### src/rtl/apb_timer_csr_if.sv
// APB slave bus bundle for the timer CSR block.
interface apb_timer_csr_if #(
  parameter int unsigned ADDR_WIDTH = 32
);
  logic                  psel;
  logic                  penable;
  logic                  pwrite;
  logic [ADDR_WIDTH-1:0] paddr;
  logic [31:0]           pwdata;
  logic [31:0]           prdata;
  logic                  pready;
  logic                  pslverr;

  modport master (
    output psel, penable, pwrite, paddr, pwdata,
    input  prdata, pready, pslverr
  );

  modport slave (
    input  psel, penable, pwrite, paddr, pwdata,
    output prdata, pready, pslverr
  );
endinterface

### src/rtl/apb_timer_csr.sv
// APB register block with NUM_CH down-counting timers, W1C interrupt status
// and per-channel interrupt enables. Zero-wait-state, combinational read path.
module apb_timer_csr #(
  parameter int unsigned NUM_CH     = 4,
  parameter int unsigned CNT_WIDTH  = 16,
  parameter int unsigned ADDR_WIDTH = 32,
  parameter logic [31:0] ID_VALUE   = 32'hDEADBEEF
) (
  input  logic              pclk,
  input  logic              hrst,
  apb_timer_csr_if.slave    apb,
  output logic [NUM_CH-1:0] irq
);

  localparam logic [ADDR_WIDTH-1:0] A_ID       = ADDR_WIDTH'(32'h000);
  localparam logic [ADDR_WIDTH-1:0] A_INT_EN   = ADDR_WIDTH'(32'h004);
  localparam logic [ADDR_WIDTH-1:0] A_INT_STAT = ADDR_WIDTH'(32'h008);

  function automatic logic [ADDR_WIDTH-1:0] ch_addr(input int unsigned c, input int unsigned off);
    return ADDR_WIDTH'(32'h100 + 32'h10 * c + off);
  endfunction

  logic [NUM_CH-1:0]    r_int_en;
  logic [NUM_CH-1:0]    r_int_stat;
  logic [NUM_CH-1:0]    r_en;
  logic [NUM_CH-1:0]    r_mode;
  logic [CNT_WIDTH-1:0] r_load  [NUM_CH];
  logic [CNT_WIDTH-1:0] r_count [NUM_CH];

  logic                 w_access, w_rd, w_err, w_wr_ok, w_mapped, w_ro;
  logic                 w_hit_id, w_hit_en, w_hit_stat;
  logic [NUM_CH-1:0]    w_hit_ctrl, w_hit_load, w_hit_count;
  logic [NUM_CH-1:0]    w_start, w_expire, w_stat_clr;
  logic [NUM_CH-1:0]    w_int_en_nxt, w_stat_nxt, w_en_nxt, w_mode_nxt;
  logic [CNT_WIDTH-1:0] w_load_nxt  [NUM_CH];
  logic [CNT_WIDTH-1:0] w_count_nxt [NUM_CH];
  logic [31:0]          w_rdata;
  logic                 w_unused;

  // Address decode and error classification
  always_comb begin
    w_hit_id    = (apb.paddr == A_ID);
    w_hit_en    = (apb.paddr == A_INT_EN);
    w_hit_stat  = (apb.paddr == A_INT_STAT);
    w_hit_ctrl  = '0;
    w_hit_load  = '0;
    w_hit_count = '0;
    for (int unsigned c = 0; c < NUM_CH; c++) begin
      w_hit_ctrl[c]  = (apb.paddr == ch_addr(c, 0));
      w_hit_load[c]  = (apb.paddr == ch_addr(c, 4));
      w_hit_count[c] = (apb.paddr == ch_addr(c, 8));
    end
    w_mapped = w_hit_id | w_hit_en | w_hit_stat | (|w_hit_ctrl) | (|w_hit_load) | (|w_hit_count);
    w_ro     = w_hit_id | (|w_hit_count);
    w_access = apb.psel & apb.penable;
    w_rd     = w_access & ~apb.pwrite;
    w_err    = w_access & (~w_mapped | (apb.pwrite & w_ro));
    w_wr_ok  = w_access & apb.pwrite & w_mapped & ~w_ro;
  end

  // Read mux; unmapped addresses fall through to zero
  always_comb begin
    w_rdata = '0;
    if (w_hit_id)   w_rdata = ID_VALUE;
    if (w_hit_en)   w_rdata = 32'(r_int_en);
    if (w_hit_stat) w_rdata = 32'(r_int_stat);
    for (int unsigned c = 0; c < NUM_CH; c++) begin
      if (w_hit_ctrl[c])  w_rdata = 32'({r_mode[c], r_en[c]});
      if (w_hit_load[c])  w_rdata = 32'(r_load[c]);
      if (w_hit_count[c]) w_rdata = 32'(r_count[c]);
    end
  end

  assign apb.prdata  = (w_rd & ~hrst) ? w_rdata : 32'h0;
  assign apb.pslverr = w_err & ~hrst;
  assign apb.pready  = 1'b1;
  assign irq         = r_int_stat & r_int_en;
  assign w_unused    = ^apb.pwdata;

  // Next-state: START beats expiry, expiry beats plain decrement; set beats W1C
  always_comb begin
    w_int_en_nxt = r_int_en;
    w_en_nxt     = r_en;
    w_mode_nxt   = r_mode;
    w_load_nxt   = r_load;
    w_count_nxt  = r_count;
    w_start      = '0;
    w_expire     = '0;
    w_stat_clr   = '0;
    if (w_wr_ok && w_hit_en)   w_int_en_nxt = apb.pwdata[NUM_CH-1:0];
    if (w_wr_ok && w_hit_stat) w_stat_clr   = apb.pwdata[NUM_CH-1:0];
    for (int unsigned c = 0; c < NUM_CH; c++) begin
      if (w_wr_ok && w_hit_load[c]) w_load_nxt[c] = apb.pwdata[CNT_WIDTH-1:0];
      if (w_wr_ok && w_hit_ctrl[c]) begin
        w_en_nxt[c]   = apb.pwdata[0];
        w_mode_nxt[c] = apb.pwdata[1];
        w_start[c]    = apb.pwdata[2];
      end
      w_expire[c] = r_en[c] && (r_count[c] == CNT_WIDTH'(1));
      if (w_start[c])
        w_count_nxt[c] = w_load_nxt[c];
      else if (w_expire[c])
        w_count_nxt[c] = r_mode[c] ? r_load[c] : '0;
      else if (r_en[c] && (r_count[c] != '0))
        w_count_nxt[c] = r_count[c] - CNT_WIDTH'(1);
    end
    w_stat_nxt = (r_int_stat & ~w_stat_clr) | w_expire;
  end

  always_ff @(posedge pclk or posedge hrst) begin
    if (hrst) begin
      r_int_en   <= '0;
      r_int_stat <= '0;
      r_en       <= '0;
      r_mode     <= '0;
      r_load     <= '{default: '0};
      r_count    <= '{default: '0};
    end else begin
      r_int_en   <= w_int_en_nxt;
      r_int_stat <= w_stat_nxt;
      r_en       <= w_en_nxt;
      r_mode     <= w_mode_nxt;
      r_load     <= w_load_nxt;
      r_count    <= w_count_nxt;
    end
  end

endmodule

### src/flat_wrapper.sv
// flat-port wrapper written by rule: the top's interface ports become plain ports
module apb_timer_csr_flat 
#(
  parameter int unsigned NUM_CH     = 4,
  parameter int unsigned CNT_WIDTH  = 16,
  parameter int unsigned ADDR_WIDTH = 32,
  parameter logic [31:0] ID_VALUE   = 32'hDEADBEEF
)
  (pclk, hrst, irq, apb_psel, apb_penable, apb_pwrite, apb_paddr, apb_pwdata, apb_prdata, apb_pready, apb_pslverr);
  apb_timer_csr_if #(.ADDR_WIDTH(ADDR_WIDTH)) apb_i ();
  input  logic pclk;
  input  logic hrst;
  output logic [NUM_CH-1:0] irq;
  input wire logic [$bits(apb_i.psel)-1:0] apb_psel;
  input wire logic [$bits(apb_i.penable)-1:0] apb_penable;
  input wire logic [$bits(apb_i.pwrite)-1:0] apb_pwrite;
  input wire logic [$bits(apb_i.paddr)-1:0] apb_paddr;
  input wire logic [$bits(apb_i.pwdata)-1:0] apb_pwdata;
  output wire logic [$bits(apb_i.prdata)-1:0] apb_prdata;
  output wire logic [$bits(apb_i.pready)-1:0] apb_pready;
  output wire logic [$bits(apb_i.pslverr)-1:0] apb_pslverr;
  assign apb_i.psel = apb_psel;
  assign apb_i.penable = apb_penable;
  assign apb_i.pwrite = apb_pwrite;
  assign apb_i.paddr = apb_paddr;
  assign apb_i.pwdata = apb_pwdata;
  assign apb_prdata = apb_i.prdata;
  assign apb_pready = apb_i.pready;
  assign apb_pslverr = apb_i.pslverr;
  apb_timer_csr #(.NUM_CH(NUM_CH), .CNT_WIDTH(CNT_WIDTH), .ADDR_WIDTH(ADDR_WIDTH), .ID_VALUE(ID_VALUE)) u_core (.pclk(pclk), .hrst(hrst), .apb(apb_i), .irq(irq));
endmodule
### config.mk
export PLATFORM = ihp-sg13g2
export DESIGN_NAME = apb_timer_csr_flat
export DESIGN_NICKNAME = d
export VERILOG_FILES = /design/src/rtl/apb_timer_csr_if.sv /design/src/rtl/apb_timer_csr.sv /design/src/flat_wrapper.sv
export SDC_FILE = /design/constraint.sdc
export NUM_CORES = 1
export LEC_CHECK = 0
export CORE_MARGIN = 20
export CORE_UTILIZATION = 58
export CTS_BUF_LIST = sg13g2_buf_16
export DETAILED_ROUTE_END_ITERATION = 10
export DONT_BUFFER_PORTS = 1
export PLACE_DENSITY = 0.86
export SYNTH_ARGS = -nofsm -noshare
export SYNTH_HDL_FRONTEND = slang
export SYNTH_SLANG_ARGS = --single-unit
### constraint.sdc
create_clock -name pclk -period 2.9 [get_ports pclk]
set_input_delay 0.145 -clock pclk [delete_from_list [all_inputs] [get_ports pclk]]
set_output_delay 0.145 -clock pclk [all_outputs]
set_load 0.02 [all_outputs]
==> results of run 1 <==
==> power by group <==
part           total, W  internal, W    switching, W
clock network   0.00334      0.00246        0.000883
registers       0.00264      0.00264  0.000000000149
logic          0.000121    0.0000390       0.0000820
total           0.00610      0.00514        0.000965
==> cells by family after synthesis <==
| kind of cell | count (synthesis) | synth area share, % |
|---|---|---|
| muxes | 106 | 11.0 |
| and+or+nand+nor | 416 | 23.2 |
| buffers and inverters | 180 | 8.72 |
| other | 2 | 0.0820 |
| DFF | 144 | 39.8 |
| xor gates and xnor gates | 3 | 0.246 |
| AOI/OAI and AO/OA | 287 | 16.9 |
==> worst reg2reg max path, stage by stage, from the launching register on <==
cell      delay (ns)
dfrbpq_1        0.26
nor4_1          0.46
and2_1          0.23
buf_1           0.17
a21oi_1         0.20
buf_1           0.21
and3_1          0.13
nor4_1          0.16
a21o_1          0.12
==> registers in the layout, summed over array words and instances, names as in the netlist <==
signal,count
u_core.r_int_en,4
u_core.r_int_stat,4
u_core.r_load,64
u_core.r_mode,4
u_core.r_count,64
u_core.r_en,4
==> area by class of cell <==
type                            count  area share, %
Clock buffer                       49           11.2
Timing Repair Buffer              116           5.34
Tie cell                            6          0.219
Sequential cell                   144           35.5
Inverter                           47           1.29
Clock inverter                     16          0.439
Antenna cell                        5          0.137
Multi-Input combinational cell    812           45.8
==> worst paths after layout <==
check	from	end	slack, ns	depth (start not counted)
max	u_core.r_count[54]	u_core.r_count[56]	0.85	8
min	apb_pwdata[1]	u_core.r_load[49]	0.02	1
max reg2reg	u_core.r_count[54]	u_core.r_count[56]	0.85	8
min reg2reg	u_core.r_load[15]	u_core.r_count[15]	0.32	2
max in group asynchronous	hrst	u_core.r_load[5]	1.99	4
min in group asynchronous	hrst	u_core.r_count[58]	0.19	1
==> what timing repair did <==
action                                 CTS  global route
setup buffers                            0             0
hold buffers                            21             1
endpoints found under the hold margin   66             1
==> metal layers <==
layer	up-vias	routed length, um	GRT usage, %
Metal4	50	5900	2.03
Metal3	828	20300	20.8
Metal5	-	564	0.237
Metal1	4311	-	-
Metal2	4521	20700	33.3
==> synthesized netlist by cell type (17+ instances only) <==
master    number  area (um^2)
nor2b_1       27          245
nand2b_1      17          154
nor2_1        57          414
buf_4         20          290
dfrbpq_1     144         7050
mux2_1       105         1910
inv_1         47          256
buf_2         44          399
a22oi_1       55          597
nor4_1        31          337
nor3_1        27          245
nand4_1       36          392
nand3_1       36          327
a21oi_1       81          735
buf_1         63          457
and2_1        33          299
a21o_1        38          483
o21ai_1       85          771
a221oi_1      28          406
nand2_1       62          450
==> stage by stage <==
stage                     area, um^2  hold slack [ns]  worst slack, ns  util, %  power [W]
after floorplan                17700            0.274           0.0911        -    0.00274
after global placement         17100            0.283            0.918     57.9    0.00273
after detailed placement       17100            0.287            0.897     57.9    0.00273
after CTS                      19800          0.00410            0.942     66.8    0.00608
after global routing           19800          0.00734            0.746     66.9    0.00620
final                          19800           0.0200            0.848     67.0    0.00610
==> metrics, run 1 <==
unrepaired setup endpoints after global routing no; Post-DP HPWL 33.6 mm; maximum clock rate 487 MHz; Worst setup EP type flop; max-fanout violation count 1; worst setup path class reg2reg; Bufs and invs on worst path 2; largest net degree at the start of global routing 48; Area Growth Syn to Fin 12.1%; final wirelength 47.4 mm; vias 9710; CP cell instances nor4_1 -> and2_1 -> buf_1 -> a21oi_1 -> buf_1 -> and3_1 -> nor4_1 -> a21o_1; DRT antenna net count 0; initial antenna violation count 1; final setup skew 0.0219 ns; number of max-cap violations 0; Worst setup SP type flop; TritonCTS Buffers 49; H-tree levels 5; register area 7050 um^2; cell at the root of the clock tree buf_16; CTS Sinks 144; placer congestion estimate 0.666; FP Rows 45; vias in the first global route 9085; Largest stage delay, worst path 0.45 ns; layout cell share with drive strength beyond 1 6.64%; Syn Area/Cell 15.6 um^2; Die Y 215 um; Critical Path RT 3.07 ns; setup TNS 0 ns; Crit path max-delay family simple AND/OR/NAND/NOR gates; chip width 215 um; Hold WC Path Type in2reg; Setup-failing EPs final 0; IO Pins 107; port bufs 0; VDD IR max 0.00417 V; leak pwr 768 nW; drt wl/cell 39.7 um; CTS resizes 0; remaining global-route overflow 0; Residual DRC 0; count of cell types in the netlist 37; fin crit period 2.05 ns; CTS tree built; Final Slew Violations 0; Synth Flop Type dfrbpq_1; GR Util All Layers 13.7%; Clock Latency Late Sink 0.30 ns; Worst Tran Pin Value 0.536 ns; clock transition at the registers of the reported paths 0.02 ns; initial core utilization 59.7%; Synth Register Bits 144; fillers 1308; multi-input logic area 9100 um^2; status finished with violations; Post-Place Cells 1102; clk buf depth 3; Worst slew margin 78.6%; initial DRC count 1245; commonest non-fill, non-tap cell in the layout dfrbpq_1; fin nets 1245; first-pass GRT wire length 69.8 mm; fin cells 1195; final period utilization 70.8%; Cell Pwr Density 307 nW/um^2; Detailed Routing Iterations Pass 1 5; CP Max Fanout 8; n_taps 0; WP data arrival 2.22 ns; Mapped Cells 1138; Final Hold Viols 0; Via density 8.13; critical path's slowest cell nor4_1; Die Footprint 46100 um^2; register area share after synthesis 39.8%; mapped cell area 17700 um^2; Core Area 29600 um^2; failing checks fanout limit; most frequent cells in the layout 144 x dfrbpq_1, 105 x mux2_1, 90 x buf_1, 85 x o21ai_1, 81 x a21oi_1; Syn. warnings 1
No activity file was read; power rests on OpenSTA's default activity.
==> run 2: changes to the inputs <==
- CORE_UTILIZATION: 58 -> 64
- PLACE_DENSITY: 0.86 -> 0.9
- clock period: 2.9 -> 1.9 ns (I/O delays scaled with it)
==> run 2 against run 1 <==
The flow still finishes with violations (fanout limit); sequential power increased by 52%; via count rose by 4.2%; combinational power increased by 45%; cell count increased by 2.5%; routed wire length increased by 0.11%; clock power rose by 53%; sequential share of layout area is 0.51 points lower; total power rose by 53%; non-clock buffer count increased by 35; worst hold slack improved by 0.043 ns; critical path type unchanged.
==> metrics, run 2 (synthesis results as in run 1) <==
Area Growth Syn to Fin 13.7%; WL Metal3 19.4 mm (-4.2%); placer congestion estimate 0.621 (-6.8%); Worst slew margin 79.6% (+1.0 points); worst reg2reg endpoint u_core.r_count[50]; routed length on Metal4 6.94 mm (+18%); largest net degree at the start of global routing 48 (unchanged); hold path depth 3 (+2); CTS tree built; WP data arrival 1.95 ns (-0.27 ns); clock transition at the registers of the reported paths 0.02 ns (about the same); R2R setup slack 0.11 ns (-0.73 ns); worst setup path class reg2reg; worst hold path endpoint u_core.r_count[34]; initial core utilization 65.6% (+5.9 points); fin crit period 1.79 ns (-0.266 ns); n_diodes 0 (-5); commonest non-fill, non-tap cell in the layout dfrbpq_1; Critical Path RT 2.06 ns (-1.01 ns); max-fanout violation count 1 (unchanged); Worst setup EP type flop; drt wl/cell 38.8 um (-2.3%); fillers 1042 (-20%); Largest regs u_core.r_count (64), u_core.r_load (64); port bufs 0 (unchanged); worst hold slack 0.0625 ns (+0.0426 ns); leak pwr 598 nW (-22%); Place WS 0.210 ns (-0.687 ns); unrepaired setup endpoints after global routing no; clk buf depth 3 (unchanged); CTS Sinks 144 (unchanged); vias 10100 (+4.2%); Post-DP HPWL 33.5 mm (-0.35%); WL Metal2 20.8 mm (+0.60%); n_taps 0 (unchanged); number of max-cap violations 0 (unchanged); chip width 206 um (-3.9%); final period utilization 94.0% (+23 points); IO Pins 107 (unchanged); final setup skew 0.00555 ns (-0.0163 ns); FP Rows 43 (-4.4%); Cell Pwr Density 462 nW/um^2 (+50%); Via density 8.26 (+1.6%); Clock Latency Late Sink 0.29 ns (about the same); Hold WC Path Type in2reg; Residual DRC 0 (unchanged); initial antenna violation count 0 (-1); CTS resizes 0 (unchanged); r2r worst-path depth 7 (-1); cell at the root of the clock tree buf_16; most frequent cells in the layout 144 x dfrbpq_1, 111 x buf_1, 105 x mux2_1, 85 x o21ai_1, 81 x a21oi_1; Worst Tran Pin Value 0.511 ns (-0.0251 ns); vias in the first global route 9113 (+0.31%); Util after Layout 74.6% (+7.6 points); status finished with violations; first-pass GRT wire length 70.0 mm (+0.39%); Setup-failing EPs final 0 (unchanged); fin nets 1280 (+2.8%); maximum clock rate 560 MHz (+15%); Worst setup SP type flop; DRT antenna net count 0 (unchanged); initial DRC count 1246 (+0.080%); setup TNS 0 ns (unchanged); Final Slew Violations 0 (unchanged); Reg-to-Reg Start u_core.r_count[50]; remaining global-route overflow 0 (unchanged); Die Y 206 um (-3.9%); Detailed Routing Iterations Pass 1 5 (unchanged); failing checks fanout limit; layout cell share with drive strength beyond 1 8.16% (+1.5 points); CP Max Fanout 8 (unchanged); H-tree levels 5 (unchanged); worst hold start apb_pwdata[2]; Final Hold Viols 0 (unchanged); final wirelength 47.5 mm (+0.11%); Die Footprint 42600 um^2 (-7.7%); Core Area 27000 um^2 (-8.9%); final worst slack 0.114 ns (-0.734 ns); GR Util All Layers 14.7% (+1.1 points); VDD IR max 0.0131 V (+210%); TritonCTS Buffers 49 (unchanged); # Post-CTS Setup Buffers 0 (unchanged)
==> run 2: layer usage <==
metal | part of all wire (%) | vias up | GRT usage [%]
Metal5 | 0.61 | - | 0
Metal4 | 15 | 48 | 2.53
Metal2 | 44 | 4619 | 37.3
Metal1 | - | 4386 | -
Metal3 | 41 | 1062 | 21.3
==> run 2: power breakdown <==
part | switching [W] | total (W) | internal [W]
registers | 0.000000000232 | 0.00402 | 0.00402
clock network | 0.00136 | 0.00511 | 0.00376
logic | 0.000122 | 0.000176 | 0.0000546
==> run 2: per-stage QoR <==
step | std cells | instance area (um^2) | power [W]
3_3_place_gp | 1142 | 17600 | 0.00417
4_1_cts | 1223 | 20100 | 0.00929
3_5_place_dp | 1142 | 17600 | 0.00417
2_1_floorplan | 1142 | 17700 | 0.00417
5_1_grt | 1225 | 20100 | 0.00946
6_report | 1225 | 20100 | 0.00931
==> run 2: what timing repair did <==
| item | CTS | global route |
|---|---|---|
| endpoints found under the setup margin | 0 | 0 |
| hold endpoints to repair | 84 | 0 |
| hold buffers | 16 | 0 |
==> run 2: cell type report <==
class / instances / area (um^2) / area share, %
clock buffers: 49 / 2220 / 11.0
clock inverters: 16 / 87.1 / 0.433
inverters: 47 / 258 / 1.28
multi-input cells: 812 / 9100 / 45.2
flip-flops and latches: 144 / 7050 / 35.0
tie cells: 6 / 43.5 / 0.216
repair buffers: 151 / 1370 / 6.81
==> run 2: worst max path at each step <==
stage                        from  slack, ns  cells after the start                 end
2_1_floorplan       apb_paddr[10]       0.26                      8      apb_prdata[18]
3_3_place_gp         apb_paddr[0]       0.25                      9      apb_prdata[12]
3_5_place_dp        apb_paddr[10]       0.21                      8   u_core.r_count[1]
4_1_cts        u_core.r_count[50]       0.18                      7  u_core.r_count[50]
5_1_grt        u_core.r_count[48]       0.03                      8  u_core.r_count[61]
6_report       u_core.r_count[50]       0.11                      7  u_core.r_count[50]
==> run 2: critical path: stages (launching register included) <==
cell and delay (ns):
dfrbpq_1 0.25, nor4_1 0.39, and2_1 0.22, a21o_1 0.18
buf_1 0.22, a21oi_1 0.10, o21ai_1 0.20, o21ai_1 0.09
